## src/rtl/mem_access_stage_pkg.sv

```systemverilog
// Shared pipeline definitions for the memory-access stage: widths, the
// default access timeout and the req/ack controller state encoding.
package mem_access_stage_pkg;

  localparam int DATA_W           = 32;
  localparam int REG_W            = 5;
  localparam int MAX_WAIT_DEFAULT = 15;
  localparam int WAIT_CNT_W       = 8;

  typedef enum logic {
    IDLE = 1'b0,
    WAIT = 1'b1
  } mem_state_t;

  // A word access must sit on a 4-byte boundary.
  function automatic logic is_word_aligned(input logic [1:0] low_bits);
    return (low_bits == 2'b00);
  endfunction

endpackage

```

## src/rtl/mem_access_stage_mem_wb_reg.sv

```systemverilog
// MEM/WB pipeline register. A stalled edge inserts a bubble by clearing
// the write-back controls while the data fields keep their last values.
module mem_wb_reg
  import mem_access_stage_pkg::*;
#(
  parameter int DATA_W = mem_access_stage_pkg::DATA_W
) (
  input  logic              clk,
  input  logic              rst_n,
  input  logic              stall,
  input  logic [DATA_W-1:0] read_data,
  input  logic [DATA_W-1:0] alu_result,
  input  logic              mem_to_reg,
  input  logic              reg_write,
  input  logic [REG_W-1:0]  write_reg,
  output logic [DATA_W-1:0] ReadData_WB,
  output logic [DATA_W-1:0] resultadoALU_WB,
  output logic              MemToReg_WB,
  output logic              RegWrite_WB,
  output logic [REG_W-1:0]  WriteReg_WB
);

  // Data fields advance only on non-stalled edges and hold otherwise.
  always_ff @(posedge clk or negedge rst_n) begin
    if (!rst_n) begin
      ReadData_WB     <= '0;
      resultadoALU_WB <= '0;
      WriteReg_WB     <= '0;
    end else if (!stall) begin
      ReadData_WB     <= read_data;
      resultadoALU_WB <= alu_result;
      WriteReg_WB     <= write_reg;
    end
  end

  // Control fields follow the instruction, or drop to a bubble when stalled.
  always_ff @(posedge clk or negedge rst_n) begin
    if (!rst_n) begin
      MemToReg_WB <= 1'b0;
      RegWrite_WB <= 1'b0;
    end else if (stall) begin
      MemToReg_WB <= 1'b0;
      RegWrite_WB <= 1'b0;
    end else begin
      MemToReg_WB <= mem_to_reg;
      RegWrite_WB <= reg_write;
    end
  end

endmodule

```

## src/rtl/mem_access_stage.sv

```systemverilog
// Memory-stage controller: drives the req/ack data-memory port from the
// EX/MEM fields, stalls while an access is outstanding, aborts accesses
// that wait too long, resolves branch/jump redirection and feeds MEM/WB.
module mem_access_stage #(
  parameter int DATA_W   = mem_access_stage_pkg::DATA_W,
  parameter int MAX_WAIT = mem_access_stage_pkg::MAX_WAIT_DEFAULT
) (
  input  logic              clk,
  input  logic              rst_n,
  input  logic [DATA_W-1:0] PC_next_MEM,
  input  logic              zeroALU_MEM,
  input  logic [DATA_W-1:0] resultadoALU_MEM,
  input  logic [DATA_W-1:0] Read_Data_2_MEM,
  input  logic              Branch_MEM,
  input  logic              Jump_MEM,
  input  logic              MemRead_MEM,
  input  logic              MemWrite_MEM,
  input  logic              MemToReg_MEM,
  input  logic              RegWrite_MEM,
  input  logic [4:0]        WriteReg_MEM,
  output logic              dmem_req,
  output logic              dmem_we,
  output logic [DATA_W-1:0] dmem_addr,
  output logic [DATA_W-1:0] dmem_wdata,
  input  logic [DATA_W-1:0] dmem_rdata,
  input  logic              dmem_ack,
  output logic              stall_MEM,
  output logic              PCSrc_MEM,
  output logic [DATA_W-1:0] ReadData_WB,
  output logic [DATA_W-1:0] resultadoALU_WB,
  output logic              MemToReg_WB,
  output logic              RegWrite_WB,
  output logic [4:0]        WriteReg_WB,
  output logic              misalign_err,
  output logic              bus_err
);

  import mem_access_stage_pkg::*;

  // The abort fires in the last permitted WAIT cycle; the counter reads 0
  // in the first WAIT cycle, so that is MAX_WAIT-1.
  localparam logic [WAIT_CNT_W-1:0] WAIT_LAST = WAIT_CNT_W'(MAX_WAIT - 1);

  mem_state_t            state;
  mem_state_t            state_next;
  logic [WAIT_CNT_W-1:0] wait_cnt;
  logic [WAIT_CNT_W-1:0] wait_cnt_next;

  logic              access;
  logic              misaligned;
  logic              req_raw;
  logic              stall_raw;
  logic              abort;
  logic              read_ok;
  logic              take_branch;
  logic [DATA_W-1:0] wb_read_data;
  logic              wb_reg_write;
  logic              unused_pc;

  // The redirect target is consumed by the fetch stage, not here.
  assign unused_pc = ^PC_next_MEM;

  assign access     = MemRead_MEM | MemWrite_MEM;
  assign misaligned = access & ~is_word_aligned(resultadoALU_MEM[1:0]);

  // State and wait counter; reset drops any outstanding access back to IDLE.
  always_ff @(posedge clk or negedge rst_n) begin
    if (!rst_n) begin
      state    <= IDLE;
      wait_cnt <= '0;
    end else begin
      state    <= state_next;
      wait_cnt <= wait_cnt_next;
    end
  end

  // Request/stall/abort decisions and next state for the req/ack handshake.
  always_comb begin
    state_next    = state;
    wait_cnt_next = wait_cnt;
    req_raw       = 1'b0;
    stall_raw     = 1'b0;
    abort         = 1'b0;
    case (state)
      IDLE: begin
        req_raw = access & ~misaligned;
        if (req_raw && !dmem_ack) begin
          stall_raw     = 1'b1;
          state_next    = WAIT;
          wait_cnt_next = '0;
        end
      end
      WAIT: begin
        if (dmem_ack) begin
          req_raw    = 1'b1;
          state_next = IDLE;
        end else if (wait_cnt == WAIT_LAST) begin
          abort      = 1'b1;
          state_next = IDLE;
        end else begin
          req_raw       = 1'b1;
          stall_raw     = 1'b1;
          wait_cnt_next = wait_cnt + WAIT_CNT_W'(1);
        end
      end
      default: begin
        state_next    = IDLE;
        wait_cnt_next = '0;
      end
    endcase
  end

  // Every port-facing combinational output is forced low while in reset.
  always_comb begin
    dmem_req   = req_raw & rst_n;
    stall_MEM  = stall_raw & rst_n;
    dmem_we    = MemWrite_MEM & rst_n;
    dmem_addr  = resultadoALU_MEM & {DATA_W{rst_n}};
    dmem_wdata = Read_Data_2_MEM & {DATA_W{rst_n}};
    PCSrc_MEM  = take_branch & ~stall_raw & rst_n;
  end

  assign take_branch = (Branch_MEM & zeroALU_MEM) | Jump_MEM;

  // A read delivers data only when acked and not also a write.
  assign read_ok      = MemRead_MEM & ~MemWrite_MEM & req_raw & dmem_ack;
  assign wb_read_data = read_ok ? dmem_rdata : '0;
  assign wb_reg_write = RegWrite_MEM & ~abort & ~misaligned;

  // Sticky error flags, cleared only by reset.
  always_ff @(posedge clk or negedge rst_n) begin
    if (!rst_n) begin
      misalign_err <= 1'b0;
      bus_err      <= 1'b0;
    end else begin
      if (misaligned) misalign_err <= 1'b1;
      if (abort)      bus_err      <= 1'b1;
    end
  end

  mem_wb_reg #(
    .DATA_W(DATA_W)
  ) u_mem_wb_reg (
    .clk            (clk),
    .rst_n          (rst_n),
    .stall          (stall_MEM),
    .read_data      (wb_read_data),
    .alu_result     (resultadoALU_MEM),
    .mem_to_reg     (MemToReg_MEM),
    .reg_write      (wb_reg_write),
    .write_reg      (WriteReg_MEM),
    .ReadData_WB    (ReadData_WB),
    .resultadoALU_WB(resultadoALU_WB),
    .MemToReg_WB    (MemToReg_WB),
    .RegWrite_WB    (RegWrite_WB),
    .WriteReg_WB    (WriteReg_WB)
  );

endmodule

```

## config.mk

```make
export PLATFORM = asap7
export DESIGN_NAME = mem_access_stage
export DESIGN_NICKNAME = d
export VERILOG_FILES = /design/src/rtl/mem_access_stage_pkg.sv /design/src/rtl/mem_access_stage_mem_wb_reg.sv /design/src/rtl/mem_access_stage.sv
export SDC_FILE = /design/constraint.sdc
export NUM_CORES = 1
export LEC_CHECK = 0
export ABC_AREA = 1
export BUFFER_PORTS_ARGS = -buffer_cell BUFx2_ASAP7_75t_R
export CORE_UTILIZATION = 43
export CORNER = WC
export DETAILED_ROUTE_END_ITERATION = 8
export GPL_TIMING_DRIVEN = 0
export MAX_ROUTING_LAYER = M5
export PLACE_DENSITY = 0.92
export SLEW_MARGIN = 10
export SYNTH_ARGS = -nofsm -noshare
export SYNTH_HDL_FRONTEND = slang
export SYNTH_SLANG_ARGS = --single-unit
```

## constraint.sdc

```tcl
# times in ps, capacitances in fF
create_clock -name clk -period 408 [get_ports clk]
set_input_delay 20.4 -clock clk [delete_from_list [all_inputs] [get_ports clk]]
set_output_delay 20.4 -clock clk [all_outputs]
set_load 2 [all_outputs]
```

## asap7_excerpts/config.mk

```make
# From asap7/config.mk (excerpt)
# The design's config.mk overrides what is set with ?=.
export DONT_USE_CELLS          = *x1p*_ASAP7* *xp*_ASAP7*
export DONT_USE_CELLS          += SDF* ICG*
export IO_PLACER_H             ?= M4
export IO_PLACER_V             ?= M5
export PLACE_DENSITY ?= 0.60
export MIN_ROUTING_LAYER       ?= M2
export MIN_CLK_ROUTING_LAYER   ?= M4
export MAX_ROUTING_LAYER       ?= M7
```

## asap7_excerpts/tech.lef

```lef
# From asap7/lef/asap7_tech_1x_201209.lef (excerpt)
LAYER M2
  TYPE ROUTING ;
  DIRECTION HORIZONTAL ;
  WIDTH 0.018 ;
  PITCH 0.045 0.036 ;
END M2
LAYER M3
  TYPE ROUTING ;
  DIRECTION VERTICAL ;
  PITCH 0.036 ;
  WIDTH 0.018 ;
END M3
LAYER M4
  TYPE ROUTING ;
  DIRECTION HORIZONTAL ;
  PITCH 0.048 ;
  WIDTH 0.024 ;
END M4
LAYER M5
  TYPE ROUTING ;
  DIRECTION VERTICAL ;
  PITCH 0.048 ;
  WIDTH 0.024 ;
END M5
LAYER M6
  TYPE ROUTING ;
  DIRECTION HORIZONTAL ;
  PITCH 0.064 ;
  WIDTH 0.032 ;
END M6
LAYER M7
  TYPE ROUTING ;
  DIRECTION VERTICAL ;
  PITCH 0.064 ;
  WIDTH 0.032 ;
  TYPE ROUTING ;
  DIRECTION VERTICAL ;
END M7
# From asap7/lef/asap7sc7p5t_28_R_1x_220121a.lef (excerpt)
SITE asap7sc7p5t
  CLASS CORE ;
  SIZE 0.054 BY 0.270 ;
END asap7sc7p5t
```

## asap7_excerpts/setRC.tcl

```tcl
# From asap7/setRC.tcl (excerpt)
# kohm/um and fF/um, for estimates until the routed wires are extracted.
set_layer_rc -layer M2 -resistance 4.62311E-02 -capacitance 1.84542E-01
set_layer_rc -layer M3 -resistance 3.63251E-02 -capacitance 1.53955E-01
set_layer_rc -layer M4 -resistance 2.03083E-02 -capacitance 1.89434E-01
set_layer_rc -layer M5 -resistance 1.93005E-02 -capacitance 1.71593E-01
set_layer_rc -layer M6 -resistance 1.18619E-02 -capacitance 1.76146E-01
set_layer_rc -layer M7 -resistance 1.25311E-02 -capacitance 1.47030E-01
set_wire_rc -signal -resistance 3.23151E-02 -capacitance 1.73323E-01
set_wire_rc -clock -resistance 5.13971E-02 -capacitance 1.44549E-01
```

## asap7_excerpts/cells.lib

```liberty
/* An excerpt, not the whole library; the values are those that the flow read. It holds, for a
   selection of cell families, the type with the most total area after synthesis of the first run.
   It also covers part of the worst setup path after layout of the first run. Some of that path's
   arcs have their delay table, with only the index points near the path's slews and loads. Units
   and nominal conditions, the same in each file, are given once. Everything else is left out. */
/* asap7/lib/NLDM/asap7sc7p5t_INVBUF_RVT_SS_nldm_220122.lib.gz */
library (asap7sc7p5t_INVBUF_RVT_SS_nldm_211120) {
  delay_model : table_lookup;
  capacitive_load_unit (1,ff);
  leakage_power_unit : "1pW";
  time_unit : "1ps";
  voltage_unit : "1V";
  input_threshold_pct_fall : 50;
  input_threshold_pct_rise : 50;
  nom_temperature : 100;
  nom_voltage : 0.63;
  output_threshold_pct_fall : 50;
  output_threshold_pct_rise : 50;
  slew_lower_threshold_pct_fall : 10;
  slew_lower_threshold_pct_rise : 10;
  slew_upper_threshold_pct_fall : 90;
  slew_upper_threshold_pct_rise : 90;
  operating_conditions (PVT_0P63V_100C) {
    process : 1;
    temperature : 100;
    voltage : 0.63;
  }
  lu_table_template (delay_template_7x7_x1) {
    variable_1 : input_net_transition;
    variable_2 : total_output_net_capacitance;
  }
  cell (BUFx12f_ASAP7_75t_R) {
    area : 0.26244;
    pin (Y) {
      direction : output;
      function : "A";
      max_capacitance : 368.64;
      timing () {
        related_pin : "A";
        timing_sense : positive_unate;
        timing_type : combinational;
        cell_rise (delay_template_7x7_x1) {
          index_1 ("5, 10, 20");
          index_2 ("5.76, 11.52, 23.04");
          values ( \
            "20.9181, 24.8557, 31.7963", \
            "22.8209, 26.7596, 33.6961", \
            "26.4584, 30.3715, 37.3318" \
          );
        }
      }
    }
    pin (A) {
      direction : input;
      capacitance : 2.17579;
    }
  }
  cell (BUFx6f_ASAP7_75t_R) {
    area : 0.1458;
    pin (Y) {
      direction : output;
      function : "A";
      max_capacitance : 184.32;
      timing () {
        related_pin : "A";
        timing_sense : positive_unate;
        timing_type : combinational;
        cell_rise (delay_template_7x7_x1) {
          index_1 ("5, 10, 20, 40, 80");
          index_2 ("2.88, 5.76");
          values ( \
            "20.5335, 24.3213", \
            "22.4354, 26.2877", \
            "26.0903, 29.8465", \
            "32.6793, 36.4116", \
            "41.9632, 45.89" \
          );
        }
      }
    }
    pin (A) {
      direction : input;
      capacitance : 1.11924;
    }
  }
  cell (INVx1_ASAP7_75t_R) {
    area : 0.04374;
    leakage_power () {
      value : 707.158;
    }
    pin (Y) {
      direction : output;
      function : "!A";
      max_capacitance : 46.08;
    }
    pin (A) {
      direction : input;
      capacitance : 0.578766;
    }
  }
}
/* asap7/lib/NLDM/asap7sc7p5t_OA_RVT_SS_nldm_211120.lib.gz */
library (asap7sc7p5t_OA_RVT_SS_nldm_211120) {
  cell (OAI21x1_ASAP7_75t_R) {
    area : 0.11664;
    leakage_power () {
      value : 1909.21;
    }
    pin (Y) {
      direction : output;
      function : "(!A1 * !A2) + (!B)";
      max_capacitance : 46.08;
    }
    pin (A1) {
      direction : input;
      capacitance : 1.02824;
    }
    pin (A2) {
      direction : input;
      capacitance : 0.874367;
    }
    pin (B) {
      direction : input;
      capacitance : 1.16756;
    }
  }
}
/* asap7/lib/NLDM/asap7sc7p5t_SEQ_RVT_SS_nldm_220123.lib */
library (asap7sc7p5t_SEQ_RVT_SS_nldm_220123) {
  lu_table_template (delay_template_7x7) {
    variable_1 : input_net_transition;
    variable_2 : total_output_net_capacitance;
  }
  cell (DFFASRHQNx1_ASAP7_75t_R) {
    area : 0.37908;
    leakage_power () {
      value : 4004.39;
    }
    pin (QN) {
      direction : output;
      function : "IQN";
      max_capacitance : 46.08;
      timing () {
        related_pin : "CLK";
        timing_sense : non_unate;
        timing_type : rising_edge;
        cell_fall (delay_template_7x7) {
          index_1 ("10, 20, 40");
          index_2 ("1.44, 2.88, 5.76");
          values ( \
            "91.5516, 105.75, 126.286", \
            "95.2297, 109.433, 129.978", \
            "102.134, 116.347, 136.878" \
          );
        }
      }
    }
    pin (CLK) {
      direction : input;
      capacitance : 0.433982;
    }
    pin (D) {
      direction : input;
      capacitance : 0.527811;
    }
    pin (RESETN) {
      direction : input;
      capacitance : 0.704025;
    }
    pin (SETN) {
      direction : input;
      capacitance : 1.02641;
    }
    ff (IQN,IQNN) {
      clear : "!SETN";
      clocked_on : "CLK";
      next_state : "!D";
      preset : "!RESETN";
    }
  }
}
/* asap7/lib/NLDM/asap7sc7p5t_SIMPLE_RVT_SS_nldm_211120.lib.gz */
library (asap7sc7p5t_SIMPLE_RVT_SS_nldm_211120) {
  lu_table_template (delay_template_7x7_x1) {
    variable_1 : input_net_transition;
    variable_2 : total_output_net_capacitance;
  }
  cell (AND2x2_ASAP7_75t_R) {
    area : 0.08748;
    leakage_power () {
      value : 2258.46;
    }
    pin (Y) {
      direction : output;
      function : "(A * B)";
      max_capacitance : 92.16;
    }
    pin (A) {
      direction : input;
      capacitance : 0.447496;
    }
    pin (B) {
      direction : input;
      capacitance : 0.490388;
    }
  }
  cell (NAND2x1_ASAP7_75t_R) {
    area : 0.08748;
    leakage_power () {
      value : 1019.9;
    }
    pin (Y) {
      direction : output;
      function : "(!A) + (!B)";
      max_capacitance : 46.08;
      timing () {
        related_pin : "A";
        timing_sense : negative_unate;
        timing_type : combinational;
        cell_rise (delay_template_7x7_x1) {
          index_1 ("20, 40, 80, 160");
          index_2 ("0.72, 1.44");
          values ( \
            "20.3222, 25.1208", \
            "27.0473, 32.5429", \
            "36.5192, 44.0199", \
            "49.6106, 59.9014" \
          );
        }
      }
    }
    pin (A) {
      direction : input;
      capacitance : 0.924899;
    }
    pin (B) {
      direction : input;
      capacitance : 0.924444;
    }
  }
  cell (NAND2x2_ASAP7_75t_R) {
    area : 0.1458;
    pin (Y) {
      direction : output;
      function : "(!A) + (!B)";
      max_capacitance : 92.16;
      timing () {
        related_pin : "A";
        timing_sense : negative_unate;
        timing_type : combinational;
        cell_fall (delay_template_7x7_x1) {
          index_1 ("20, 40, 80");
          index_2 ("1.44, 2.88, 5.76");
          values ( \
            "14.4931, 17.9546, 24.353", \
            "18.0877, 22.2711, 29.5477", \
            "22.9801, 28.4405, 37.457" \
          );
        }
      }
    }
    pin (A) {
      direction : input;
      capacitance : 1.79122;
    }
    pin (B) {
      direction : input;
      capacitance : 1.91095;
    }
  }
  cell (NAND3x1_ASAP7_75t_R) {
    area : 0.16038;
    pin (Y) {
      direction : output;
      function : "(!A) + (!B) + (!C)";
      max_capacitance : 46.08;
      timing () {
        related_pin : "A";
        timing_sense : negative_unate;
        timing_type : combinational;
        cell_rise (delay_template_7x7_x1) {
          index_1 ("20, 40, 80");
          index_2 ("1.44, 2.88");
          values ( \
            "24.2808, 33.9947", \
            "31.375, 41.0953", \
            "41.9611, 54.8731" \
          );
        }
      }
    }
    pin (A) {
      direction : input;
      capacitance : 1.2053;
    }
    pin (B) {
      direction : input;
      capacitance : 1.17111;
    }
    pin (C) {
      direction : input;
      capacitance : 1.11928;
    }
  }
  cell (NOR2x1_ASAP7_75t_R) {
    area : 0.08748;
    pin (Y) {
      direction : output;
      function : "(!A * !B)";
      max_capacitance : 46.08;
      timing () {
        related_pin : "A";
        timing_sense : negative_unate;
        timing_type : combinational;
        cell_fall (delay_template_7x7_x1) {
          index_1 ("20, 40");
          index_2 ("0.72, 1.44, 2.88");
          values ( \
            "17.4058, 21.118, 28.2535", \
            "23.6587, 28.3449, 35.9602" \
          );
        }
      }
    }
    pin (A) {
      direction : input;
      capacitance : 0.940205;
    }
    pin (B) {
      direction : input;
      capacitance : 0.955654;
    }
  }
}
```

=== After elaboration in Yosys (flattened, before gate mapping) ===
Cells that the tools add are included.

* $add $sub $neg: 1
* Multipliers: 0
* Divide/modulo/power cells: 0
* Order comparisons: 0
* Equal/unequal tests: 4
* Shifts and indexed selects: 0
* Muxes and demuxes: 16
* Bitwise operators: 23
* Reductions and logical operators: 4

{| class="wikitable"
|+ Operators with widths
! operator !! number
|-
| $and 32x32->32 || 2
|-
| $mux 32 || 1
|-
| $mux 8 || 3
|-
| $pmux 8 s2 || 1
|-
| $and 1x1->1 || 13
|-
| $mux 1 || 9
|-
| $add 8x1->8 const B || 1
|-
| $eq 8x4->1 const B || 1
|-
| $ne 2x2->1 const B || 3
|-
| $not 1->1 || 6
|-
| $pmux 1 s2 || 2
|-
| $reduce_and 3->1 || 1
|-
| $logic_not 2->1 || 1
|-
| $or 1x1->1 || 2
|-
| $logic_and 1x1->1 || 1
|-
| $logic_not 1->1 || 1
|}

* Bits in registers: 82
* Latch bits: 0
* RAM bits: 0
* Bits in read-only memories: 0
* Output and inout bits: 141
* Word-level logic and storage cells: 57
* Memories kept: 0

=== Logic depth before layout (Yosys ltp) ===
Gate-level depths: netlist of the first run.

* Word-level depth: 11
* Depth in mapped cells: 8
* Gate-level depth less buffers: 7

=== By module ===
Synthesis of the first run repeated with hierarchy kept, for this count alone.

* Cells, all modules: 572
* Area, all modules: 80.132 sq um

{| class="wikitable"
|+ Modules (own cells, without submodules)
! module !! times used !! cells each !! area each (sq um)
|-
| mem_wb_reg || 1 || 369 || 58.612
|-
| mem_access_stage || 1 || 203 || 21.520
|}

=== Worst setup path before layout of the first run ===
OpenSTA, ideal clock, no wires.

* Kind: flip-flop to flip-flop
* From: register wait_cnt[4]
* To: register u_mem_wb_reg.ReadData_WB[10]
* Data arrival time: 371.1 ps
* Data required time: 370.0 ps
* Slack: -1.1 ps
* Stages on the path, launching flop included: 9
* Path through: DFFASRHQNx1 NAND2x1 NOR2x1 NAND3x1 NAND2x2 NOR2x2 BUFx3 NAND2x1 OAI21x1

* Longest elaborated chain between the ends: 7

{| class="wikitable"
|+ RTL lines
! item !! RTL line !! text
|-
| from (decl) || mem_access_stage.sv:46 || <nowiki>logic [WAIT_CNT_W-1:0] wait_cnt;</nowiki>
|-
| from (signal assigned) || mem_access_stage.sv:73 || <nowiki>wait_cnt <= wait_cnt_next;</nowiki>
|-
| $eq 8x4->1 (*) || mem_access_stage.sv:97 || <nowiki>end else if (wait_cnt == WAIT_LAST) begin</nowiki>
|-
| $mux 1 (*) || mem_access_stage.sv:97 ||
|-
| $mux 1 || mem_access_stage.sv:94 || <nowiki>if (dmem_ack) begin</nowiki>
|-
| $pmux 1 s2 || mem_access_stage.sv:84 || <nowiki>case (state)</nowiki>
|-
| $and 1x1->1 (2 in series) || mem_access_stage.sv:126 || <nowiki>assign read_ok = MemRead_MEM & ~MemWrite_MEM & req_raw & dmem_ack;</nowiki>
|-
| $mux 32 || mem_access_stage.sv:127 || <nowiki>assign wb_read_data = read_ok ? dmem_rdata : '0;</nowiki>
|-
| to (signal assigned) || mem_access_stage_mem_wb_reg.sv:30 || <nowiki>ReadData_WB <= read_data;</nowiki>
|-
| to (decl) || mem_access_stage_mem_wb_reg.sv:16 || <nowiki>output logic [DATA_W-1:0] ReadData_WB,</nowiki>
|}

Every way passes the cells marked *; elsewhere a longest branch is shown, timed or not.
A chain may end at the register's enable or synchronous reset.

=== Worst setup path after layout of the first run ===
* From: register wait_cnt[5]
* To: output stall_MEM

* Longest elaborated chain between the ends: 5

{| class="wikitable"
|+ RTL lines
! item !! RTL line !! text
|-
| $eq 8x4->1 || mem_access_stage.sv:97 ||
|-
| $mux 1 || mem_access_stage.sv:97 ||
|-
| $mux 1 || mem_access_stage.sv:94 ||
|-
| $pmux 1 s2 || mem_access_stage.sv:84 ||
|-
| $and 1x1->1 || mem_access_stage.sv:116 || <nowiki>stall_MEM = stall_raw & rst_n;</nowiki>
|-
| to (decl) || mem_access_stage.sv:27 || <nowiki>output logic stall_MEM,</nowiki>
|}

No other way between the ends.

=== Use of the excerpt's cells after synthesis of the first run ===
{| class="wikitable"
|+ Instances and area
! cell type !! number !! area of all instances (sq um)
|-
| DFFASRHQNx1 || 82 || 31.085
|-
| OAI21x1 || 76 || 8.865
|-
| NAND2x1 || 84 || 7.348
|-
| INVx1 || 155 || 6.780
|-
| AND2x2 || 65 || 5.686
|-
| NOR2x1 || 13 || 1.137
|-
| NAND3x1 || 3 || 0.481
|-
| BUFx6f || 2 || 0.292
|-
| BUFx12f || 1 || 0.262
|-
| NAND2x2 || 1 || 0.146
|-
| types not in the excerpt (12) || 51 || 4.870
|-
| total || 533 || 66.951
|}

=== Worst setup path after layout of the first run, arc by arc ===
With extracted wires. A load is pins plus wire; the timer also models wire resistance, so a delay can differ from the table's value at that load.

* Kind: flip-flop to output port
* Clock arrival at the launching flip-flop: 93.7 ps

{| class="wikitable"
|+ Arc by arc
! cell type !! timing arc !! transitions !! wire delay to the input (ps) !! input transition (ps) !! output load (fF) !! cell delay (ps)
|-
| DFFASRHQNx1 || CLK -> QN || rise -> fall || 0.0 || 36.8 || 1.75 || 104.0
|-
| NAND2x1 || A -> Y || fall -> rise || 0.2 || 48.5 || 1.18 || 32.8
|-
| NOR2x1 || A -> Y || rise -> fall || 0.1 || 34.8 || 2.48 || 31.8
|-
| NAND3x1 || A -> Y || fall -> rise || 0.3 || 36.1 || 2.40 || 36.4
|-
| NAND2x2 || A -> Y || rise -> fall || 0.2 || 54.3 || 4.19 || 27.8
|-
| NOR2x2 || A -> Y || fall -> rise || 0.7 || 37.4 || 2.39 || 25.0
|-
| BUFx6f || A -> Y || rise -> rise || 0.4 || 32.2 || 2.89 || 30.1
|-
| BUFx12f || A -> Y || rise -> rise || 0.3 || 13.7 || 2.47 || 21.9
|-
| BUFx6f || A -> Y || rise -> rise || 0.5 || 9.9 || 2.38 || 21.7
|}

* Data arrival time: 427.8 ps
* Data required time: 387.6 ps
* Slack: -40.2 ps

==> impl_metrics.env, run 1 <==
export IMPL_status="finished with violations"
export IMPL_violations="negative setup slack"
export IMPL_critPathKind="flop to primary output"
export IMPL_routed_wl_um=2220
export IMPL_fin_crit_sh=1.10
export IMPL_critPathRequiredTime_ps=388
export IMPL_maxSlewHeadroom=0.271
export IMPL_finClkSkew_ps=6.41
export IMPL_worst_pin_slew_ps=233
export IMPL_grt_pass1_wl_um=3280
export IMPL_clk_pin_slew_ps=42
export IMPL_grt_max_degree=37
export IMPL_grt_usage=0.161
export IMPL_cts_sinks=82
export IMPL_numCtsBuffers=9
export IMPL_synth_most_common_cell="INVx1"
export IMPL_grt_pass1_vias=6706
export IMPL_synthCells=533
export IMPL_leakagePower_uw=1.30
export IMPL_port_buffer_count=251
export IMPL_initial_utilization=0.444
export IMPL_cts_tree="done"
export IMPL_synth_commonest_cells="155 x INVx1, 84 x NAND2x1, 82 x DFFASRHQNx1, 76 x OAI21x1, 65 x AND2x2"
export IMPL_place_ws_ps=-51.4
export IMPL_n_fill_cell=663
export IMPL_fin_cells=1203
export IMPL_clock_latency_ps=94
export IMPL_maxCapViolCount=0
export IMPL_fin_setup_tns_ps=-1334
export IMPL_ant_nets=0
export IMPL_cellPowerDensity_nw_per_um2=3600
export IMPL_timing_fmax_mhz=2230
export IMPL_synth_area_top_cells="DFFASRHQNx1 46%, OAI21x1 13%, NAND2x1 11%"
export IMPL_slew_violations=0
export IMPL_h_tree_depth=3
export IMPL_yosysUniqueCellTypes=22
export IMPL_register_area_um2=31.1
export IMPL_synth_seq_cells=82
export IMPL_peakVddDrop_mv=1.43
export IMPL_dp_hpwl_um=1360
export IMPL_layout_setup_ws_ps=-40.2
export IMPL_yosysTopAreaCell="DFFASRHQNx1"
export IMPL_grt_overflow_total=0
export IMPL_cts_buffer_depth=2
export IMPL_firstDrtPassIters=4
export IMPL_fin_crit_ps=448
export IMPL_drive_gt1_frac=0.539
export IMPL_cp_end_kind="primary output"
export IMPL_dieHeight_um=14.5
export IMPL_ios=284
export IMPL_core_area_um2=151
export IMPL_hold_viol=0
export IMPL_crit_fanout=3
export IMPL_vias_per_cell=5.73
export IMPL_hp_class="input pin to flop"
export IMPL_syn_cell_area_um2=67.0
export IMPL_netlist_area_leader_share=0.464
export IMPL_die_x_um=14.5
export IMPL_num_vias=6890
export IMPL_cp_arrival_ps=428
export IMPL_finalSetupViolations=72
export IMPL_syn_area_per_cell_um2=0.126
export IMPL_drc_errors=0
export IMPL_dr_first_iter_drc_count=88
export IMPL_fin_nets=1252
export IMPL_drt_wirelength_per_cell_um=1.85
export IMPL_yosysSeqAreaShare=0.464
export IMPL_rsz0062_at_grt="yes"
export IMPL_root_buffer="BUFx4"
export IMPL_cp_start_kind="flop"
export IMPL_diodes=0
export IMPL_die_area_um2=210
export IMPL_multiInputGateArea_um2=26.9
export IMPL_dp_cells=957
export IMPL_whs_ps=2.25
export IMPL_synth_warnings=1
export IMPL_rows=45
export IMPL_syn2layout_area_growth_pct=66.7
export IMPL_postSynth_asyncResetShare=1.00
export IMPL_gp_congestion=0.628
export IMPL_synthFlopType="DFFASRHQNx1"
## sequential cells by signal, summed over array words and instances (netlist names)
name                          flops
misalign_err                      1
u_mem_wb_reg.RegWrite_WB          1
bus_err                           1
wait_cnt                          8
u_mem_wb_reg.resultadoALU_WB     32
u_mem_wb_reg.WriteReg_WB          5
u_mem_wb_reg.ReadData_WB         32
state                             1
u_mem_wb_reg.MemToReg_WB          1
## layout make-up
cell class | count | area share
Sequential cell | 82 | 0.278
Clock buffer | 12 | 0.0132
Timing Repair Buffer | 484 | 0.323
Tap cell | 90 | 0.0235
Inverter | 155 | 0.0609
Clock inverter | 3 | 0.00235
Buffer | 24 | 0.0253
Multi-Input combinational cell | 271 | 0.241
Tie cell | 82 | 0.0321
## what timing repair did
action / 4_1_cts / 5_1_grt
hold buffers: 183 / 21
setup buffers: 15 / 13
resized for setup: 25 / 4
cloned: 0 / 0
pin swaps: 8 / 8
setup endpoints to repair: 73 / 74
endpoints found under the hold margin: 158 / 22
## per-layer routing
layer / up-vias / part of all wire / GRT usage / routed length (µm)
M7: - / 0 / - / 0
M4: 186 / 0.10 / 0.0304 / 227
M2: 3560 / 0.30 / 0.237 / 668
M3: 546 / 0.51 / 0.272 / 1140
M5: 0 / 0.082 / 0.0609 / 181
M6: 0 / 0 / - / 0
M1: 2598 / - / - / -
## path summary, 6_finish.rpt
check | startpoint | endpoint | slack [ps] | cells after the start
max in group asynchronous | rst_n | wait_cnt[4] | 237 | 6
worst min-delay path | resultadoALU_MEM[21] | u_mem_wb_reg.resultadoALU_WB[21] | 2 | 5
worst min register to register | misalign_err | misalign_err | 82 | 1
worst max-delay path | wait_cnt[5] | stall_MEM | -40 | 8
min in group asynchronous | rst_n | u_mem_wb_reg.resultadoALU_WB[22] | 22 | 5
worst max register to register | wait_cnt[3] | u_mem_wb_reg.WriteReg_WB[4] | -34 | 9
## cells in the final DEF (no fill, tap or decap), types with 4 or more instances in the layout
cell type and n:
AND2x2 65, AND3x1 5, AO21x1 8, AOI21x1 4, BUFx2 483, BUFx3 7
BUFx4 10, BUFx6f 14, DFFASRHQNx1 82, INVx1 154, NAND2x1 84, NOR2x1 11
NOR2x2 4, OA21x2 5, OAI21x1 76, TIEHIx1 82
## kinds of logic after synthesis
group / count (synthesis) / synth area share
other: 1 / 0.000653
and+or+nand+nor: 176 / 0.238
DFF: 82 / 0.464
buffers and inverters: 179 / 0.134
xor gates and xnor gates: 1 / 0.00240
AOI/OAI and AO/OA: 94 / 0.160
## per-stage QoR
| step | power, µW | util | area (µm²) |
|---|---|---|---|
| final | 402 | 0.740 | 112 |
| after global routing | 415 | 0.740 | 112 |
| after CTS | 392 | 0.722 | 109 |
| after global placement | 247 | 0.606 | 91.4 |
| after detailed placement | 250 | 0.610 | 92.1 |
| after floorplan | 204 | - | 70.5 |
## power breakdown
part	leakage, µW	internal [µW]	switching (µW)	total (µW)
Clock	0.0299	55.0	65.5	120
Combinational	1.09	68.9	70.0	140
Sequential	0.177	138	3.79	142
Total	1.30	262	139	402
## critical path, stage by stage (launching register included)
cell and delay, ps:
DFFASRHQNx1 104, NAND2x1 33, NOR2x1 32, NAND3x1 36
NAND2x2 28, NOR2x2 25, BUFx6f 30, BUFx12f 22
BUFx6f 22
Power figures use the tool's default switching activity.
==> inputs of run 2 (changes only) <==
--- a/config.mk
+++ b/config.mk
@@ -7,12 +7,12 @@
 export LEC_CHECK = 0
 export ABC_AREA = 1
 export BUFFER_PORTS_ARGS = -buffer_cell BUFx2_ASAP7_75t_R
-export CORE_UTILIZATION = 43
+export CORE_UTILIZATION = 50
 export CORNER = WC
 export DETAILED_ROUTE_END_ITERATION = 8
 export GPL_TIMING_DRIVEN = 0
 export MAX_ROUTING_LAYER = M5
-export PLACE_DENSITY = 0.92
+export PLACE_DENSITY = 0.95
 export SLEW_MARGIN = 10
 export SYNTH_ARGS = -nofsm -noshare
 export SYNTH_HDL_FRONTEND = slang
==> constraint.sdc (replaced) <==
# times in ps, capacitances in fF
create_clock -name clk -period 560 [get_ports clk]
set_input_delay 28 -clock clk [delete_from_list [all_inputs] [get_ports clk]]
set_output_delay 28 -clock clk [all_outputs]
set_load 2 [all_outputs]
==> run 2 against run 1 <==
Against the previous run: the flow now finishes without violations; sequential power decreased by 27%; clock skew increased by 0.54 ps; cell area fell by 5.6%; critical path depth unchanged; clock power fell by 29%; sequential cell count stayed put; combinational power shrank 34%; hold slack better by 2.3 ps; sequential share of layout area rose by 1.7 points; highest routed layer unchanged.
==> impl_metrics.env, run 2 (synthesis results as in run 1) <==
export IMPL_grt_usage=0.174
export IMPL_hold_viol=0
export IMPL_port_buffer_count=251
export IMPL_worst_pin_slew_ps=131
export IMPL_hold_end="u_mem_wb_reg.ReadData_WB[3]"
export IMPL_drive_gt1_frac=0.506
export IMPL_r2r_start="wait_cnt[0]"
export IMPL_dieHeight_um=13.6
export IMPL_rrSetupSlack_ps=106
export IMPL_largestRegisters="u_mem_wb_reg.ReadData_WB: 32 flops, u_mem_wb_reg.resultadoALU_WB: 32 flops, wait_cnt: 8 flops"
export IMPL_finClkSkew_ps=6.95
export IMPL_h_tree_depth=3
export IMPL_fin_crit_sh=0.941
export IMPL_routed_wl_m4_um=248
export IMPL_ctsResizeCount=0
export IMPL_n_fill_cell=503
export IMPL_cts_buffer_depth=2
export IMPL_crit_fanout=10
export IMPL_core_area_um2=130
export IMPL_slew_violations=0
export IMPL_critPathBufInv=4
export IMPL_initial_utilization=0.513
export IMPL_m3_length_um=1010
export IMPL_maxUsedRoutingLayer="M5"
export IMPL_maxSlewHeadroom=0.592
export IMPL_peakVddDrop_mv=1.77
export IMPL_cpPeakStageDelay_ps=102
export IMPL_cp_end_kind="primary output"
export IMPL_fin_nets=1182
export IMPL_hp_class="input pin to flop"
export IMPL_dp_cells=951
export IMPL_vias_per_cell=5.69
export IMPL_timing_fmax_mhz=1900
export IMPL_r2r_cells=9
export IMPL_maxCapViolCount=0
export IMPL_die_x_um=13.6
export IMPL_fin_cells=1128
export IMPL_routed_wl_um=1990
export IMPL_firstDrtPassIters=4
export IMPL_path_cells="INVx1, NOR2x2, NAND3x1, NAND2x2, NOR2x2, BUFx6f, BUFx12f, BUFx2"
export IMPL_cellPowerDensity_nw_per_um2=2670
export IMPL_ios=284
export IMPL_root_buffer="BUFx4"
export IMPL_layout_commonest_cell="BUFx2"
export IMPL_final_design_area_no_fill_um2=105
export IMPL_drt_wirelength_per_cell_um=1.76
export IMPL_wl_m2_um=585
export IMPL_crit_path_top_delay_cell="DFFASRHQNx1"
export IMPL_die_area_um2=184
export IMPL_cts_tree="done"
export IMPL_cp_arrival_ps=499
export IMPL_grt_pass1_vias=6423
export IMPL_drc_errors=0
export IMPL_grt_pass1_wl_um=3090
export IMPL_dr_first_iter_drc_count=104
export IMPL_cts_sinks=82
export IMPL_grt_overflow_total=0
export IMPL_cp_start_kind="flop"
export IMPL_ant_nets=0
export IMPL_hold_depth=5
export IMPL_critPathKind="flop to primary output"
export IMPL_finalSetupViolations=0
export IMPL_rows=42
export IMPL_hold_start="dmem_rdata[3]"
export IMPL_final_cell_mix="423 x BUFx2, 155 x INVx1, 84 x NAND2x1"
export IMPL_placed_area_um2=91.9
export IMPL_clk_pin_slew_ps=42
export IMPL_fin_crit_ps=527
export IMPL_diodes=0
export IMPL_critPathRequiredTime_ps=532
export IMPL_dp_hpwl_um=1320
export IMPL_leakagePower_uw=1.19
export IMPL_rsz0062_at_grt="no"
export IMPL_reg2reg_to="u_mem_wb_reg.resultadoALU_WB[18]"
export IMPL_crit_path_frequent_cell="NOR2x2"
export IMPL_gp_congestion=0.632
export IMPL_syn2layout_area_growth_pct=57.4
export IMPL_critPathTopFamily="buffers and inverters"
export IMPL_clock_latency_ps=95
export IMPL_numCtsBuffers=9
export IMPL_grt_max_degree=35
export IMPL_num_vias=6420
export IMPL_status="complete, no violations"
-- run 2: cell count changes in the layout (fill, tap and decap cells not counted) --
cell / delta
BUFx10: -1
BUFx2: -60
BUFx3: +2
BUFx6f: -12
INVx1: +1
INVx2: -1
INVx3: +1
INVx6: +1
NOR2x1: +2
NOR2x2: -2
-- run 2: per-stage QoR --
step                setup slack [ps]  setup TNS [ps]  hold WS (ps)  total power (µW)  utilization
floorplan                        151               0        -0.248               149            -
global placement               -65.5           -4293          57.4               180        0.700
detailed placement              98.7               0          48.9               182        0.705
CTS                             1.94               0          1.40               279        0.803
global route                    8.29               0         0.551               291        0.808
finish                          32.8               0          4.54               281        0.808
-- run 2: timing repair --
| action | 4_1_cts | 5_1_grt |
|---|---|---|
| setup buffers | 3 | 7 |
| hold buffers | 149 | 2 |
| pin swaps | 0 | 1 |
| endpoints found under the setup margin | 1 | 1 |
| hold endpoints to repair | 102 | 2 |
-- run 2: worst register-to-register path: stages, from the launching register on --
cell and delay [ps]:
DFFASRHQNx1 102, INVx1 43, NOR2x2 30, NAND3x1 43, NAND2x2 36, NOR2x2 35, BUFx2 41, BUFx3 49
NAND2x1 28, OAI21x1 16
-- run 2: cell type report --
cell class | instances | area (µm²) | share of cell area
Inverter | 155 | 6.78 | 0.0643
Buffer | 24 | 2.22 | 0.0210
Clock inverter | 5 | 0.452 | 0.00429
Clock buffer | 11 | 1.27 | 0.0120
Timing Repair Buffer | 414 | 30.7 | 0.291
Multi-Input combinational cell | 271 | 26.8 | 0.255
Tie cell | 82 | 3.59 | 0.0340
Tap cell | 84 | 2.45 | 0.0232
Sequential cell | 82 | 31.1 | 0.295
-- run 2: worst max path at each step --
| stage | cells past startpoint | to | slack, ps | startpoint |
|---|---|---|---|---|
| finish | 8 | stall_MEM | 33 | wait_cnt[0] |
| global route | 8 | stall_MEM | 8 | wait_cnt[0] |
| CTS | 8 | stall_MEM | 2 | wait_cnt[7] |
| detailed placement | 8 | stall_MEM | 99 | wait_cnt[0] |
| global placement | 6 | stall_MEM | -66 | rst_n |
| floorplan | 8 | u_mem_wb_reg.ReadData_WB[10] | 151 | wait_cnt[4] |
-- run 2: where the power goes --
| part | internal, µW | switching (µW) | total (µW) |
|---|---|---|---|
| sequential | 100 | 2.73 | 103 |
| clock | 36.0 | 49.6 | 85.5 |
| combinational | 43.8 | 47.6 | 92.4 |
| total | 180 | 99.9 | 281 |
-- run 2: routing by layer --
layer | global-route usage | vias up
M1 | - | 2459
M5 | 0.0554 | 0
M6 | - | 0
M3 | 0.291 | 537
M2 | 0.258 | 3262
M4 | 0.0450 | 162
M7 | - | -
